## config.mk

```make
export PLATFORM = ihp-sg13g2
export DESIGN_NAME = seq_controller
export DESIGN_NICKNAME = d
export VERILOG_FILES = /design/src/rtl/seq_controller.sv
export SDC_FILE = /design/constraint.sdc
export NUM_CORES = 1
export LEC_CHECK = 0
export BUFFER_PORTS_ARGS = -buffer_cell sg13g2_buf_2
export CAP_MARGIN = 20
export CELL_PAD_IN_SITES_DETAIL_PLACEMENT = 2
export CELL_PAD_IN_SITES_GLOBAL_PLACEMENT = 2
export CORE_MARGIN = 20
export CORE_UTILIZATION = 27
export CTS_BUF_LIST = sg13g2_buf_16
export DETAILED_ROUTE_END_ITERATION = 8
export PLACE_DENSITY = 0.89
export SLEW_MARGIN = 20
export SYNTH_ARGS = -nofsm -noshare
export SYNTH_HDL_FRONTEND = slang
export SYNTH_SLANG_ARGS = --single-unit
```

## constraint.sdc

```tcl
create_clock -name clk -period 5.1 [get_ports clk]
set_input_delay 0.255 -clock clk [delete_from_list [all_inputs] [get_ports clk]]
set_output_delay 0.255 -clock clk [all_outputs]
set_load 0.01 [all_outputs]
```

## src/rtl/seq_controller.sv

```systemverilog
`default_nettype none
// ============================================================================
// Module      : seq_controller
// Description : Multi-cycle sequencer for a Y86-style datapath. It walks
//               FETCH -> DECODE -> EXECUTE -> MEMORY -> WRITEBACK -> PCUPD,
//               handshakes with data memory (with a bounded wait), and stops
//               in HALT on a fetch fault, a memory error or a memory timeout.
//               The optional performance counters are enabled by defining
//               SEQ_CTRL_PERF_EN.
// Revision    : 1.0 - initial release
// ============================================================================
module seq_controller #(
    parameter logic [63:0] START_PC    = 64'd0,
    parameter int          MEM_TIMEOUT = 16
) (
    input  logic        clk,
    input  logic        reset,
    input  logic        start,
    input  logic [3:0]  stat_f,
    input  logic [3:0]  icode,
    input  logic        cnd,
    input  logic [63:0] valC,
    input  logic [63:0] valP,
    input  logic [63:0] valM,
    input  logic        m_ack,
    input  logic        m_err,
    output logic [63:0] PC,
    output logic        d_en,
    output logic        e_en,
    output logic        w_en,
    output logic        m_req,
    output logic [3:0]  stat,
    output logic        busy,
    output logic        halted,
    output logic [31:0] instr_cnt,
    output logic [31:0] cycle_cnt
);

    localparam int         c_STATE_W   = 3;
    localparam logic [2:0] c_IDLE      = 3'd0;
    localparam logic [2:0] c_FETCH     = 3'd1;
    localparam logic [2:0] c_DECODE    = 3'd2;
    localparam logic [2:0] c_EXECUTE   = 3'd3;
    localparam logic [2:0] c_MEMORY    = 3'd4;
    localparam logic [2:0] c_WRITEBACK = 3'd5;
    localparam logic [2:0] c_PCUPD     = 3'd6;
    localparam logic [2:0] c_HALT      = 3'd7;

    localparam logic [3:0] c_STAT_AOK  = 4'd0;
    localparam logic [3:0] c_STAT_ADR  = 4'd2;

    // Wait-counter value at which the current no-ack cycle is the last allowed one
    localparam logic [7:0] c_WAIT_LAST = 8'(MEM_TIMEOUT - 1);

    logic [c_STATE_W-1:0] r_state;
    logic [63:0]          r_pc;
    logic [3:0]           r_stat;
    logic                 r_d_en;
    logic                 r_e_en;
    logic                 r_w_en;
    logic                 r_m_req;
    logic                 r_busy;
    logic                 r_halted;
    logic [7:0]           r_wait;
    logic                 w_mem_op;
    logic [63:0]          w_next_pc;

    // Instruction classes that touch data memory
    always_comb begin
        w_mem_op = (icode == 4'd4) || (icode == 4'd5) || (icode == 4'd8) ||
                   (icode == 4'd9) || (icode == 4'd10) || (icode == 4'd11);
    end

    // Next-PC selection: call and taken jump use valC, ret uses valM
    always_comb begin
        w_next_pc = valP;
        if ((icode == 4'd8) || ((icode == 4'd7) && cnd)) begin
            w_next_pc = valC;
        end else if (icode == 4'd9) begin
            w_next_pc = valM;
        end
    end

    // Sequencer: state plus all outputs registered on the transition into each state
    always_ff @(posedge clk or posedge reset) begin
        if (reset) begin
            r_state  <= c_IDLE;
            r_pc     <= START_PC;
            r_stat   <= c_STAT_AOK;
            r_d_en   <= 1'b0;
            r_e_en   <= 1'b0;
            r_w_en   <= 1'b0;
            r_m_req  <= 1'b0;
            r_busy   <= 1'b0;
            r_halted <= 1'b0;
            r_wait   <= 8'd0;
        end else begin
            r_d_en <= 1'b0;
            r_e_en <= 1'b0;
            r_w_en <= 1'b0;
            case (r_state)
                c_IDLE: begin
                    if (start) begin
                        r_state <= c_FETCH;
                        r_busy  <= 1'b1;
                    end
                end
                c_FETCH: begin
                    if (stat_f == c_STAT_AOK) begin
                        r_state <= c_DECODE;
                        r_d_en  <= 1'b1;
                    end else begin
                        r_state  <= c_HALT;
                        r_stat   <= stat_f;
                        r_busy   <= 1'b0;
                        r_halted <= 1'b1;
                    end
                end
                c_DECODE: begin
                    r_state <= c_EXECUTE;
                    r_e_en  <= 1'b1;
                end
                c_EXECUTE: begin
                    r_state <= c_MEMORY;
                    r_m_req <= w_mem_op;
                    r_wait  <= 8'd0;
                end
                c_MEMORY: begin
                    if (!r_m_req) begin
                        r_state <= c_WRITEBACK;
                        r_w_en  <= 1'b1;
                    end else if (m_ack) begin
                        // An ack in the final wait cycle still completes the access
                        r_m_req <= 1'b0;
                        if (m_err) begin
                            r_state  <= c_HALT;
                            r_stat   <= c_STAT_ADR;
                            r_busy   <= 1'b0;
                            r_halted <= 1'b1;
                        end else begin
                            r_state <= c_WRITEBACK;
                            r_w_en  <= 1'b1;
                        end
                    end else if (r_wait == c_WAIT_LAST) begin
                        r_m_req  <= 1'b0;
                        r_state  <= c_HALT;
                        r_stat   <= c_STAT_ADR;
                        r_busy   <= 1'b0;
                        r_halted <= 1'b1;
                    end else begin
                        r_wait <= r_wait + 8'd1;
                    end
                end
                c_WRITEBACK: begin
                    r_state <= c_PCUPD;
                end
                c_PCUPD: begin
                    r_pc    <= w_next_pc;
                    r_state <= c_FETCH;
                end
                c_HALT: begin
                    r_state <= c_HALT;
                end
                default: begin
                    r_state  <= c_IDLE;
                    r_busy   <= 1'b0;
                    r_halted <= 1'b0;
                    r_m_req  <= 1'b0;
                end
            endcase
        end
    end

    assign PC     = r_pc;
    assign stat   = r_stat;
    assign d_en   = r_d_en;
    assign e_en   = r_e_en;
    assign w_en   = r_w_en;
    assign m_req  = r_m_req;
    assign busy   = r_busy;
    assign halted = r_halted;

`ifdef SEQ_CTRL_PERF_EN
    logic [31:0] r_instr_cnt;
    logic [31:0] r_cycle_cnt;

    // Retired-instruction and busy-cycle counters; both stop once busy falls in HALT
    always_ff @(posedge clk or posedge reset) begin
        if (reset) begin
            r_instr_cnt <= 32'd0;
            r_cycle_cnt <= 32'd0;
        end else begin
            if (r_state == c_PCUPD) begin
                r_instr_cnt <= r_instr_cnt + 32'd1;
            end
            if (r_busy) begin
                r_cycle_cnt <= r_cycle_cnt + 32'd1;
            end
        end
    end

    assign instr_cnt = r_instr_cnt;
    assign cycle_cnt = r_cycle_cnt;
`else
    assign instr_cnt = 32'd0;
    assign cycle_cnt = 32'd0;
`endif

endmodule
`default_nettype wire

```

== Yosys cells after proc, flatten, opt, wreduce, memory -nomap -nowiden ==
Cells that the tools add are included.

* $add $sub $neg: 1
* Multipliers: 0
* Divide/modulo/power cells: 0
* Order comparisons: 0
* Equality and inequality tests: 23
* Shifts and indexed selects: 0
* Muxes and demuxes: 43
* Bitwise logic cells: 0
* Reductions and logical operators: 16

{| class="wikitable"
|+ Operator list
! operator !! count
|-
| $mux W64 || 2
|-
| $mux W8 || 3
|-
| $pmux W3 S8 || 1
|-
| $mux W1 || 21
|-
| $mux W4 || 5
|-
| $eq A4 B4 Y1 const B || 4
|-
| $pmux W8 S2 || 1
|-
| $mux W3 || 5
|-
| $eq A3 B3 Y1 const B || 4
|-
| $eq A4 B3 Y1 const B || 3
|-
| $ne A2 B2 Y1 const B || 5
|-
| $add A8 B1 Y8 const B || 1
|-
| $eq A8 B4 Y1 const B || 1
|-
| $pmux W4 S2 || 1
|-
| $eq A3 B2 Y1 const B || 2
|-
| $logic_or A1 B1 Y1 || 6
|-
| $ne A3 B3 Y1 const B || 2
|-
| $reduce_and A6 Y1 || 1
|-
| $reduce_and A5 Y1 || 1
|-
| $logic_not A4 Y1 || 1
|-
| $ne A4 B4 Y1 const B || 1
|-
| $pmux W1 S2 || 2
|-
| $reduce_and A4 Y1 || 1
|-
| $reduce_bool A2 Y1 || 2
|-
| 7 further kinds || 7
|}

* Register bits after elaboration: 85
* Bits in latches: 0
* Bits in writable memories: 0
* Memory bits (read-only): 0
* Input bits: 206
* Output and inout bits: 138
* Word-level logic and storage cells: 93
* Memories kept: 0

== Longest topological paths before layout ==
Gate-level depths: netlist (run 1).

* Depth after elaboration: 7
* Gate-level depth with buffers: 8
* Depth with buffers taken out: 5

== Worst setup path after synthesis (run 1) ==
OpenSTA, ideal clock, no wires.

* Kind: reg-to-reg
* Start: reg r_state[0]
* End: reg r_wait[2]
* Library setup time: 0.118 ns
* Data arrival time: 0.978 ns
* Required time: 4.982 ns
* Setup slack: 4.004 ns
* Stages on the path, launching flop included: 8
* Path buffers: 2
* Period minus slack after synthesis: 1.096 ns
* Cell sequence: dfrbpq_1 -> nand2b_1 -> buf_4 -> nor3_2 -> and2_1 -> buf_8 -> nand3_1 -> mux2_1

* Longest elaborated chain between the ends: 3
* Elaborated cells between the ends (all ways): 8
* Classes of those cells: eq/ne: 5; mux: 1; reduce/logical: 2

{| class="wikitable"
|+ Ends and longest elaborated chain
! item !! line !! source
|-
| start: declaration || 55 || <nowiki>logic [c_STATE_W-1:0] r_state;</nowiki>
|-
| start signal: assignment || 87 || <nowiki>r_state <= c_IDLE;</nowiki>
|-
| start signal: assignment || 104 || <nowiki>r_state <= c_FETCH;</nowiki>
|-
| start signal: assignment || 110 || <nowiki>r_state <= c_DECODE;</nowiki>
|-
| $eq A3 B3 Y1 or $eq A3 B2 Y1 (tied branches) || 101 || <nowiki>case (r_state)</nowiki>
|-
| $ne A2 B2 Y1 (no line) or $reduce_bool A2 Y1 (tied branches) || n/a ||
|-
| $reduce_and A4 Y1 (no line) || n/a ||
|-
| end signal: assignment || 151 || <nowiki>r_wait <= r_wait + 8'd1;</nowiki>
|-
| end: declaration || 64 || <nowiki>logic [7:0] r_wait;</nowiki>
|}

Parallel ways exist; a longest one is shown, timed or not.
A chain may end at the register's enable or synchronous reset.

== Final worst setup path (run 1) ==
* Start: in icode[3]
* End: reg r_pc[41] (netlist: PC[41])

* Longest elaborated chain between the ends: 4
* Elaborated cells between the ends (all ways): 7
* Classes of those cells: eq/ne: 3; mux: 2; reduce/logical: 2

{| class="wikitable"
|+ Ends and longest elaborated chain
! item !! line !! source
|-
| start: declaration || 20 || <nowiki>input logic [3:0] icode,</nowiki>
|-
| $eq A4 B3 Y1 || 77 || <nowiki>if ((icode == 4'd8) || ((icode == 4'd7) && cnd)) begin</nowiki>
|-
| $logic_and A1 B1 Y1 || 77 ||
|-
| $logic_or A1 B1 Y1 || 77 ||
|-
| $mux W64 * || 77 ||
|-
| end signal: assignment || 158 || <nowiki>r_pc <= w_next_pc;</nowiki>
|-
| end: declaration || 56 || <nowiki>logic [63:0] r_pc;</nowiki>
|}

Every way passes the cells marked *; elsewhere a longest branch is shown, timed or not.

==> summary.md, run 1 <==
| Metric | Value |
|---|---|
| Tot Pwr | `2.99 mW` |
| Unrepaired setup endpoints after global routing | `false` |
| Final clock period utilization by the worst path | `35.4%` |
| Remaining global-route overflow | `0` |
| Weighted congestion at the end of routability-driven global placement | `0.613` |
| Busiest metal layer after global routing | `Metal2` |
| Gate count after technology mapping | `566` |
| Slew at the pin closest to its max-slew limit | `0.383 ns` |
| Horizontal die dimension | `218 µm` |
| Syn avg cell area | `15.2 µm²` |
| Number of clock sinks seen by CTS | `85` |
| Summed negative setup slack over all endpoints | `0 ns` |
| Leading area contributor after synthesis | `sg13g2_dfrbpq_1` |
| Antenna violations before repair | `0` |
| Commonest cells after routing, fill and taps aside | `279 x sg13g2_buf_2, 85 x sg13g2_dfrbpq_1, 79 x sg13g2_o21ai_1, 72 x sg13g2_a21oi_1, 71 x sg13g2_a22oi_1` |
| Metal3 Usage GRT | `14.8%` |
| Critical path fanouts, max | `7` |
| Outcome | `finished, violations left` |
| Clock slew seen by the registers of the worst setup and hold paths | `0.02 ns` |
| Mapped cell area | `8580 µm²` |
| Leading cell types by total area after synthesis | `sg13g2_dfrbpq_1 49%, sg13g2_a22oi_1 9.0%, sg13g2_o21ai_1 8.4%` |
| Class of the tightest hold or removal check | `in -> reg` |
| Number of buffers added on ports | `279` |
| Number of distinct library cell variants in the gate-level netlist after synthesis | `28` |
| Yosys warning count | `1` |
| Metal4 track demand over resource in global routing | `0.129%` |
| Setup Crit Path Kind | `in -> reg` |
| Number of global-route vias before repair | `5770` |
| Number of ports placed on the die boundary | `344` |
| Min Clock Period, post-route | `1.81 ns` |
| Post-Route WL | `34.3 mm` |
| Maximum clock frequency | `554 MHz` |
| Kind of end point of the critical path | `flip-flop` |
| Fin nets | `1094` |
| Worst slack, placed | `3.03 ns` |
| Reg-to-reg slack, setup | `3.33 ns` |
| Via-to-Cell Ratio | `5.80` |
| Worst Hold Endpoint | `PC[48]$_DFFE_PP0P_` |
| Wire length per cell | `38.2 µm` |
| Power per cell area | `249 nW/µm²` |
| Resized Gates After CTS | `0` |
| Hold wc startpoint | `valC[48]` |
| Pin count of the biggest net entering global routing | `17` |
| Clock tree root driver cell | `sg13g2_buf_16` |
| Area of the core | `30900 µm²` |
| Fin. max-slew vios | `0` |
| Worst R2R End | `PC[21]$_DFFE_PP0P_` |
| Total DRC errors in the routed layout | `0` |
| Iteration-0 DRC count of the detailed router | `296` |
| Post-DRT Antenna Nets | `0` |
| CTS HTree Levels | `4` |
| Clock Skew | `0.00610 ns` |
| Clock tree from TritonCTS | `done` |
| Post-CTS Setup Inserts | `0` |
| Most numerous cell on the critical path | `sg13g2_buf_1` |
| Peak supply drop | `0.00393 V` |
| Total track usage | `9.39%` |
| Critical-path top delay cell | `sg13g2_nand3_1` |
| Die height | `218 µm` |
| Number of register bits inferred by synthesis | `85` |
| Hold Path Stages | `3` |
| Peak per-stage delay on the critical path | `0.34 ns` |
| Fraction of layout instances using a drive strength above 1 | `33.3%` |
| Total number of placement rows | `46` |
| Antenna Cells | `0` |
| Final hold violation count | `0` |
| Number of clock buffers inserted by TritonCTS | `17` |
| Starting density of the core | `27.8%` |
| Skew-Pair Late Insertion Delay | `0.22 ns` |
| Register area share after synthesis | `48.6%` |
| First-pass GRT wire length | `48.8 mm` |
| Count of cells along the worst register-to-register path | `9` |
| Leak Pwr | `1220 nW` |
| Number of search-and-repair iterations in the first detailed-routing pass | `4` |
| Area growth from synthesis to layout | `40.2%` |
| Number of buffers on the longest clock path | `2` |
| Half-perimeter wire length of the detailed placement result | `28.8 mm` |
| Series of cell instances along the critical path | `buf_2 > nor2b_1 > nand3_1 > buf_1 > buf_1 > buf_1 > buf_1 > buf_1 > a21oi_1 > o21ai_1` |
| Violated checks | `fanout limit` |
| Leading cell type in the layout, fill and taps excluded | `sg13g2_buf_2` |
| Metal2 layer usage reported by global route | `23.6%` |
| Max-fanout violation count | `1` |
| Total of hold buffers inserted after clock tree synthesis | `0` |
| Number of setup violations in the final report | `0` |
| Nature of the critical path startpoint | `primary input` |
| Data required time of the worst path | `5.19 ns` |
| Data arrival at the endpoint of the critical path | `1.90 ns` |
| Max-Cap Viols | `0` |
| Worst Slack Setup Final | `3.29 ns` |
| Fraction of synthesized cell area taken by the top area cell type | `48.6%` |
| Tap Cells | `0` |
| Vias post-DR | `5204` |
| Rel. slew slack | `84.7%` |
| Launch point of the worst reg-to-reg path | `r_state[2]$_DFFE_PP0P_` |
| Total die area | `47600 µm²` |
-- registers in the layout, summed over array words and instances (netlist names) --
signal / cells
e_en: 1
stat: 4
m_req: 1
PC: 64
w_en: 1
r_wait: 8
d_en: 1
r_state: 3
busy: 1
halted: 1
-- logic make-up after synthesis --
| logic type | after synthesis | synth area share [%] |
|---|---|---|
| mux | 5 | 1.06 |
| other cells | 1 | 0.0846 |
| flops | 85 | 48.6 |
| simple gates | 133 | 14.2 |
| compound gates | 224 | 25.3 |
| buf+inv | 118 | 10.9 |
-- worst max path at each step --
stage / from / endpoint / slack (ns)
global placement: icode[3] / PC[46]$_DFFE_PP0P_ / 3.17
global route: r_state[2]$_DFFE_PP0P_ / PC[55]$_DFFE_PP0P_ / 3.15
floorplan: reset / PC[0]$_DFFE_PP0P_ / 3.17
detailed placement: icode[3] / PC[41]$_DFFE_PP0P_ / 3.03
finish: icode[3] / PC[41]$_DFFE_PP0P_ / 3.29
CTS: r_state[2]$_DFFE_PP0P_ / PC[34]$_DFFE_PP0P_ / 3.30
-- worst max-delay path: cells and delay by family --
kind / cells / cell delay [ns]
buf+inv: 6 / 0.93
compound gates: 2 / 0.20
simple gates: 2 / 0.52
-- metrics by stage --
step           hold WS (ns)  area [µm²]  utilization, %  cells
4_1_cts               0.213       12000            38.9    897
3_5_place_dp          0.276       11200            36.2    869
5_1_grt               0.205       12000            38.9    897
6_report              0.231       12000            38.9    897
2_1_floorplan         0.277        9030               -    629
3_3_place_gp          0.274       11200            36.2    869
-- power by group --
part	internal (mW)	switching, mW	total [mW]
clock	0.487	0.231	0.719
sequential	1.31	0.105	1.41
combinational	0.356	0.505	0.861
total	2.15	0.841	2.99
-- metal layers --
metal	vias to the layer above	wire length (µm)
Metal1	2601	-
Metal2	2537	18400
Metal3	62	15400
Metal4	4	494
Metal5	-	9
-- Yosys cell counts, drive strengths merged --
master / instances
mux2: 5
and3: 3
nor2b: 7
and4: 1
a21oi: 72
nor4: 2
a21o: 1
and2: 69
tielo: 1
or4: 2
o21ai: 79
a221oi: 1
nand4: 1
nand2b: 6
nand3: 13
nor2: 10
a22oi: 71
inv: 10
buf: 108
dfrbpq: 85
or2: 1
nand2: 12
nor3: 6
-- final cells by class --
type | count | area [µm²]
clock buffers | 17 | 771
clock inverters | 11 | 59.9
fillers | 2166 | 18900
inverters | 10 | 54.4
multi-input cells | 362 | 3470
flip-flops and latches | 85 | 4160
tie cells | 64 | 464
repair buffers | 348 | 3030
Power figures use the tool's default switching activity.
==> inputs of run 2 (changes only) <==
--- a/config.mk
+++ b/config.mk
@@ -10,10 +10,10 @@
 export CELL_PAD_IN_SITES_DETAIL_PLACEMENT = 2
 export CELL_PAD_IN_SITES_GLOBAL_PLACEMENT = 2
 export CORE_MARGIN = 20
-export CORE_UTILIZATION = 27
+export CORE_UTILIZATION = 25
 export CTS_BUF_LIST = sg13g2_buf_16
 export DETAILED_ROUTE_END_ITERATION = 8
-export PLACE_DENSITY = 0.89
+export PLACE_DENSITY = 0.83
 export SLEW_MARGIN = 20
 export SYNTH_ARGS = -nofsm -noshare
 export SYNTH_HDL_FRONTEND = slang
==> constraint.sdc (replaced) <==
create_clock -name clk -period 1.8 [get_ports clk]
set_input_delay 0.09 -clock clk [delete_from_list [all_inputs] [get_ports clk]]
set_output_delay 0.09 -clock clk [all_outputs]
set_load 0.01 [all_outputs]
==> run 2 against run 1 <==
  * The run still ends with fanout limit unresolved
  * Critical path depth decreased by 3
  * Flip-flop and latch count is the same
  * Global-route usage is 0.49 points lower
  * Setup slack lost 3.0 ns
  * Sequential power rose to 2.9 times the previous value
  * Utilization shrank 2.5 points
  * Count of clock-buffer cells in the layout is the same
  * First-iteration DRC count decreased by 30%
  * Highest routed layer unchanged
  * Final area increased by 1.5%
  * Clock power rose to 2.8 times the previous value
  * Routed wire length up 0.90%
==> summary.md, run 2 (synthesized netlist as in run 1, its figures left out) <==
| Metric | Value |
|---|---|
| Final clock period utilization by the worst path | `84.9%` |
| Area of the core | `33500 µm² (+8.6%)` |
| First-pass GRT wire length | `49.4 mm (+1.2%)` |
| Class of the tightest hold or removal check | `in -> reg` |
| Skew-Pair Late Insertion Delay | `0.22 ns (about the same)` |
| Maximum clock frequency | `654 MHz` |
| Violated checks | `fanout limit` |
| Power per cell area | `695 nW/µm² (+180%)` |
| Total DRC errors in the routed layout | `0 (unchanged)` |
| Slew at the pin closest to its max-slew limit | `0.308 ns (-0.0748 ns)` |
| Clock tree root driver cell | `sg13g2_buf_16` |
| Number of flip-flops under the largest register name | `64 (unchanged)` |
| Peak per-stage delay on the critical path | `0.25 ns (-0.09 ns)` |
| Clock slew seen by the registers of the worst setup and hold paths | `0.02 ns (about the same)` |
| Total track usage | `8.90% (-0.49 points)` |
| Data required time of the worst path | `1.89 ns (-3.30 ns)` |
| Peak supply drop | `0.0118 V (+200%)` |
| Unrepaired setup endpoints after global routing | `false` |
| Area growth from synthesis to layout | `42.3%` |
| Critical-path top delay cell | `sg13g2_dfrbpq_1` |
| Half-perimeter wire length of the detailed placement result | `29.4 mm (+2.1%)` |
| Number of buffers on the longest clock path | `2 (unchanged)` |
| Setup Crit Path Kind | `reg -> reg` |
| Post-Route WL | `34.6 mm (+0.90%)` |
| Summed negative setup slack over all endpoints | `0 ns (unchanged)` |
| Max-fanout violation count | `1 (unchanged)` |
| Kind of end point of the critical path | `flip-flop` |
| Number of clock sinks seen by CTS | `85 (unchanged)` |
| Fraction of layout instances using a drive strength above 1 | `34.5% (+1.2 points)` |
| Antenna violations before repair | `0 (unchanged)` |
| Post-DRT Antenna Nets | `0 (unchanged)` |
| Rel. slew slack | `87.7% (+3.0 points)` |
| Tot Pwr | `8.48 mW (+180%)` |
| Clock Skew | `0.00663 ns (+0.000530 ns)` |
| Total die area | `50700 µm² (+6.5%)` |
| Total number of placement rows | `48 (+4.3%)` |
| Iteration-0 DRC count of the detailed router | `206 (-30%)` |
| Leading cell type in the layout, fill and taps excluded | `sg13g2_buf_2` |
| Remaining global-route overflow | `0 (unchanged)` |
| Series of cell instances along the critical path | `nor2b_1 > nand2_2 > nor2_1 > buf_1 > buf_1 > a22oi_1 > o21ai_1` |
| Via-to-Cell Ratio | `5.67 (-2.2%)` |
| Weighted congestion at the end of routability-driven global placement | `0.618 (+0.75%)` |
| Most numerous cell on the critical path | `sg13g2_buf_1` |
| Wire length per cell | `37.9 µm (-0.76%)` |
| Nature of the critical path startpoint | `flip-flop` |
| Pin count of the biggest net entering global routing | `17 (unchanged)` |
| Number of buffers added on ports | `279 (unchanged)` |
| Commonest cells after routing, fill and taps aside | `288 x sg13g2_buf_2, 85 x sg13g2_dfrbpq_1, 79 x sg13g2_o21ai_1, 72 x sg13g2_a21oi_1, 71 x sg13g2_a22oi_1` |
| Number of fill cells in the layout | `2367 (+9.3%)` |
| Critical path fanouts, max | `8 (+1)` |
| Fin. max-slew vios | `0 (unchanged)` |
| Clock tree from TritonCTS | `done` |
| Final hold violation count | `0 (unchanged)` |
| Min Clock Period, post-route | `1.53 ns` |
| Post-CTS Setup Inserts | `0 (unchanged)` |
| Number of setup violations in the final report | `0 (unchanged)` |
| Starting density of the core | `25.6% (-2.2 points)` |
| Number of search-and-repair iterations in the first detailed-routing pass | `4 (unchanged)` |
| Horizontal die dimension | `225 µm (+3.2%)` |
| Data arrival at the endpoint of the critical path | `1.62 ns (-0.28 ns)` |
| Antenna Cells | `0 (unchanged)` |
| Number of global-route vias before repair | `5819 (+0.85%)` |
| Number of clock buffers inserted by TritonCTS | `17 (unchanged)` |
| Fin nets | `1109 (+1.4%)` |
| Die height | `225 µm (+3.2%)` |
| Vias post-DR | `5175 (-0.56%)` |
| Outcome | `finished, violations left` |
| Leak Pwr | `1380 nW (+13%)` |
| Number of ports placed on the die boundary | `344 (unchanged)` |
| Max-Cap Viols | `0 (unchanged)` |
| Tap Cells | `0 (unchanged)` |
| CTS HTree Levels | `4 (unchanged)` |
-- run 2: path summary, 6_finish.rpt --
path                                             start               endpoint  slack [ns]  cells after the start
worst max register to register  r_state[2]$_DFFE_PP0P_     PC[24]$_DFFE_PP0P_        0.27                      7
max in group asynchronous                        reset     PC[19]$_DFFE_PP0P_        1.03                      4
worst max-delay path            r_state[2]$_DFFE_PP0P_     PC[24]$_DFFE_PP0P_        0.27                      7
worst min-delay path                          valC[35]     PC[35]$_DFFE_PP0P_        0.07                      3
min in group asynchronous                        reset  r_wait[4]$_DFFE_PP0P_        0.21                      2
worst min register to register      halted$_DFFE_PP0P_     halted$_DFFE_PP0P_        0.29                      1
-- run 2: metal layers --
metal	up-vias	track usage, %	routed length [µm]
Metal4	2	0.267	651
Metal2	2476	22.4	18600
Metal1	2633	-	-
Metal3	64	13.9	15300
Metal5	-	0	3
-- run 2: per-stage QoR --
stage / hold slack, ns / area (µm²) / worst slack [ns] / util [%] / std cells
global placement: 0.282 / 11400 / 0.336 / 33.9 / 884
floorplan: 0.218 / 9030 / 0.0308 / - / 629
finish: 0.0666 / 12200 / 0.272 / 36.4 / 912
CTS: 0.0450 / 12200 / 0.147 / 36.4 / 912
global route: 0.0199 / 12200 / 0.0950 / 36.4 / 912
detailed placement: 0.287 / 11400 / 0.166 / 33.9 / 884
-- run 2: what timing repair did --
| action | CTS | global route |
|---|---|---|
| gates resized for setup | 0 | 1 |
| endpoints found under the setup margin | 0 | 12 |
| hold buffers | 0 | 0 |
-- run 2: where the power goes --
group,internal [mW],switching [mW]
Combinational,1.03,1.40
Sequential,3.70,0.328
Clock,1.38,0.644
-- run 2: layout make-up --
cell class              instances  area [µm²]  share of cell area [%]
multi-input cells             362        3480                    28.5
clock inverters                11        59.9                   0.491
inverters                      10        54.4                   0.446
clock buffers                  17         771                    6.32
flip-flops and latches         85        4160                    34.1
tie cells                      64         464                    3.81
repair buffers                363        3210                    26.3
-- run 2: critical path, delay by kind of cell (launching register included) --
family          cells  cell delay (ns)
buf+inv             2             0.39
flops               1             0.25
simple gates        3             0.55
compound gates      2             0.21
==> inputs of run 3 (changes only) <==
==> constraint.sdc (replaced) <==
create_clock -name clk -period 1.5 [get_ports clk]
set_input_delay 0.075 -clock clk [delete_from_list [all_inputs] [get_ports clk]]
set_output_delay 0.075 -clock clk [all_outputs]
set_load 0.01 [all_outputs]
==> run 3 against run 2 <==
  * The run still ends with fanout limit unresolved
  * Global-route usage is essentially flat
  * Total power up 21%
  * Final area increased by 2.2%
  * Final cell count up 0.99%
  * Count of clock-buffer cells in the layout is the same
  * Utilization increased by 0.78 points
  * Non-clock buffer count rose by 9
  * Setup slack lost 0.12 ns
==> summary.md, run 3 (synthesized netlist as in run 1, its figures left out) <==
| Metric | Value |
|---|---|
| Fraction of layout instances using a drive strength above 1 | `35.4% (+0.86 points)` |
| Clock tree from TritonCTS | `done` |
| Horizontal die dimension | `225 µm (unchanged)` |
| Final clock period utilization by the worst path | `89.9% (+5.0 points)` |
| Total die area | `50700 µm² (unchanged)` |
| Outcome | `finished, violations left` |
| Skew-Pair Late Insertion Delay | `0.22 ns (about the same)` |
| Hold wc startpoint | `valC[54]` |
| Violated checks | `fanout limit` |
| Commonest cells after routing, fill and taps aside | `286 x sg13g2_buf_2, 85 x sg13g2_dfrbpq_1, 79 x sg13g2_o21ai_1, 72 x sg13g2_a21oi_1, 71 x sg13g2_a22oi_1` |
| Min Clock Period, post-route | `1.35 ns (-0.179 ns)` |
| Number of ports placed on the die boundary | `344 (unchanged)` |
| Unrepaired setup endpoints after global routing | `false` |
| Post-CTS Setup Inserts | `0 (unchanged)` |
| Post-DRT Antenna Nets | `0 (unchanged)` |
| Fin nets | `1118 (+0.81%)` |
| Clock Skew | `0.00285 ns (-0.00379 ns)` |
| Reg-to-reg slack, setup | `0.15 ns (-0.12 ns)` |
| Total track usage | `8.85% (-0.049 points)` |
| Critical path fanouts, max | `8 (unchanged)` |
| First-pass GRT wire length | `49.1 mm (-0.57%)` |
| Number of flip-flops under the largest register name | `64 (unchanged)` |
| CTS HTree Levels | `4 (unchanged)` |
| Pin count of the biggest net entering global routing | `17 (unchanged)` |
| Final non-filler cell total | `921 (+0.99%)` |
| Area growth from synthesis to layout | `45.3%` |
| Die height | `225 µm (unchanged)` |
| Remaining global-route overflow | `0 (unchanged)` |
| Count of cells along the worst register-to-register path | `7 (unchanged)` |
| Leading cell type in the layout, fill and taps excluded | `sg13g2_buf_2` |
| Number of clock sinks seen by CTS | `85 (unchanged)` |
| Half-perimeter wire length of the detailed placement result | `29.1 mm (-1.1%)` |
| Number of clock buffers inserted by TritonCTS | `17 (unchanged)` |
| # placed instances | `893 (+1.0%)` |
| Worst R2R End | `PC[18]$_DFFE_PP0P_` |
| Data arrival at the endpoint of the critical path | `1.43 ns (-0.19 ns)` |
| Summed negative setup slack over all endpoints | `0 ns (unchanged)` |
| Worst hold slack across all endpoints | `0.0554 ns (-0.0111 ns)` |
| Antenna violations before repair | `0 (unchanged)` |
| Via-to-Cell Ratio | `5.68 (about the same)` |
| Resized Gates After CTS | `0 (unchanged)` |
| Number of global-route vias before repair | `5871 (+0.89%)` |
| Area of the core | `33500 µm² (unchanged)` |
| Wire length per cell | `37.3 µm (-1.6%)` |
| Setup Crit Path Kind | `reg -> reg` |
| Total DRC errors in the routed layout | `0 (unchanged)` |
| Number of buffers added on ports | `279 (unchanged)` |
| Peak supply drop | `0.00733 V (-38%)` |
| Max-Cap Viols | `0 (unchanged)` |
| Clock tree root driver cell | `sg13g2_buf_16` |
| Kind of end point of the critical path | `flip-flop` |
| Number of search-and-repair iterations in the first detailed-routing pass | `4 (unchanged)` |
| Crit path to | `PC[18]$_DFFE_PP0P_` |
| Nature of the critical path startpoint | `flip-flop` |
| Maximum clock frequency | `741 MHz (+13%)` |
| Post-Route WL | `34.4 mm (-0.58%)` |
| Data required time of the worst path | `1.58 ns (-0.31 ns)` |
| Number of setup violations in the final report | `0 (unchanged)` |
| Antenna Cells | `0 (unchanged)` |
| Vias post-DR | `5228 (+1.0%)` |
| Total of hold buffers inserted after clock tree synthesis | `0 (unchanged)` |
| Rel. slew slack | `85.8% (-1.9 points)` |
| Clock slew seen by the registers of the worst setup and hold paths | `0.03 ns (about the same)` |
| Weighted congestion at the end of routability-driven global placement | `0.609 (-1.4%)` |
| Tap Cells | `0 (unchanged)` |
| Worst slack, placed | `0.115 ns (-0.0509 ns)` |
| Iteration-0 DRC count of the detailed router | `168 (-18%)` |
| Launch point of the worst reg-to-reg path | `r_state[0]$_DFFE_PP0P_` |
| Class of the tightest hold or removal check | `in -> reg` |
| Total number of placement rows | `48 (unchanged)` |
| Starting density of the core | `25.6% (unchanged)` |
| Number of buffers on the longest clock path | `2 (unchanged)` |
| Fin. max-slew vios | `0 (unchanged)` |
| Final hold violation count | `0 (unchanged)` |
| Max-fanout violation count | `1 (unchanged)` |
| Leak Pwr | `1370 nW (-0.85%)` |
| Worst setup startpoint | `r_state[0]$_DFFE_PP0P_` |
| Worst Slack Setup Final | `0.151 ns (-0.121 ns)` |
| Power per cell area | `826 nW/µm² (+19%)` |
| Slew at the pin closest to its max-slew limit | `0.355 ns (+0.0470 ns)` |
-- run 3: power by group --
part           switching, mW  internal, mW  total, mW
Clock                  0.813          1.66       2.47
Sequential             0.346          4.45       4.79
Combinational           1.70          1.34       3.04
Total                   2.86          7.44       10.3
-- run 3: worst min path at each step --
stage | end | slack, ns | cells past startpoint
6_report | PC[54]$_DFFE_PP0P_ | 0.06 | 3
5_1_grt | PC[25]$_DFFE_PP0P_ | 0.04 | 3
4_1_cts | PC[24]$_DFFE_PP0P_ | 0.03 | 3
3_5_place_dp | PC[54]$_DFFE_PP0P_ | 0.27 | 3
3_3_place_gp | PC[1]$_DFFE_PP0P_ | 0.27 | 3
2_1_floorplan | PC[0]$_DFFE_PP0P_ | 0.20 | 2
-- run 3: stage by stage --
step	power (mW)	area (µm²)	util, %
finish	10.3	12500	37.2
detailed placement	7.85	11600	34.7
global placement	7.73	11600	34.7
global route	10.8	12500	37.2
CTS	10.4	12500	37.2
floorplan	6.26	9040	-
-- run 3: routing by layer --
| layer | track usage [%] | vias up | wire length [µm] |
|---|---|---|---|
| Metal3 | 14.1 | 58 | 15500 |
| Metal1 | - | 2654 | - |
| Metal4 | 0.164 | 0 | 406 |
| Metal2 | 22.1 | 2516 | 18400 |
| Metal5 | 0 | - | 0 |
-- run 3: final cells by class --
cell class	count	area, µm²
fillers	2353	21100
flip-flops and latches	85	4160
repair buffers	372	3470
multi-input cells	362	3470
clock buffers	17	771
tie cells	64	464
clock inverters	11	59.9
inverters	10	56.2
-- run 3: critical path, stage by stage, from the launching register on --
cell and delay [ns]:
sg13g2_dfrbpq_1 0.23, sg13g2_nor2b_1 0.07, sg13g2_nand2_1 0.08, sg13g2_buf_1 0.22, sg13g2_buf_1 0.21, sg13g2_buf_1 0.21, sg13g2_a22oi_1 0.14, sg13g2_o21ai_1 0.06
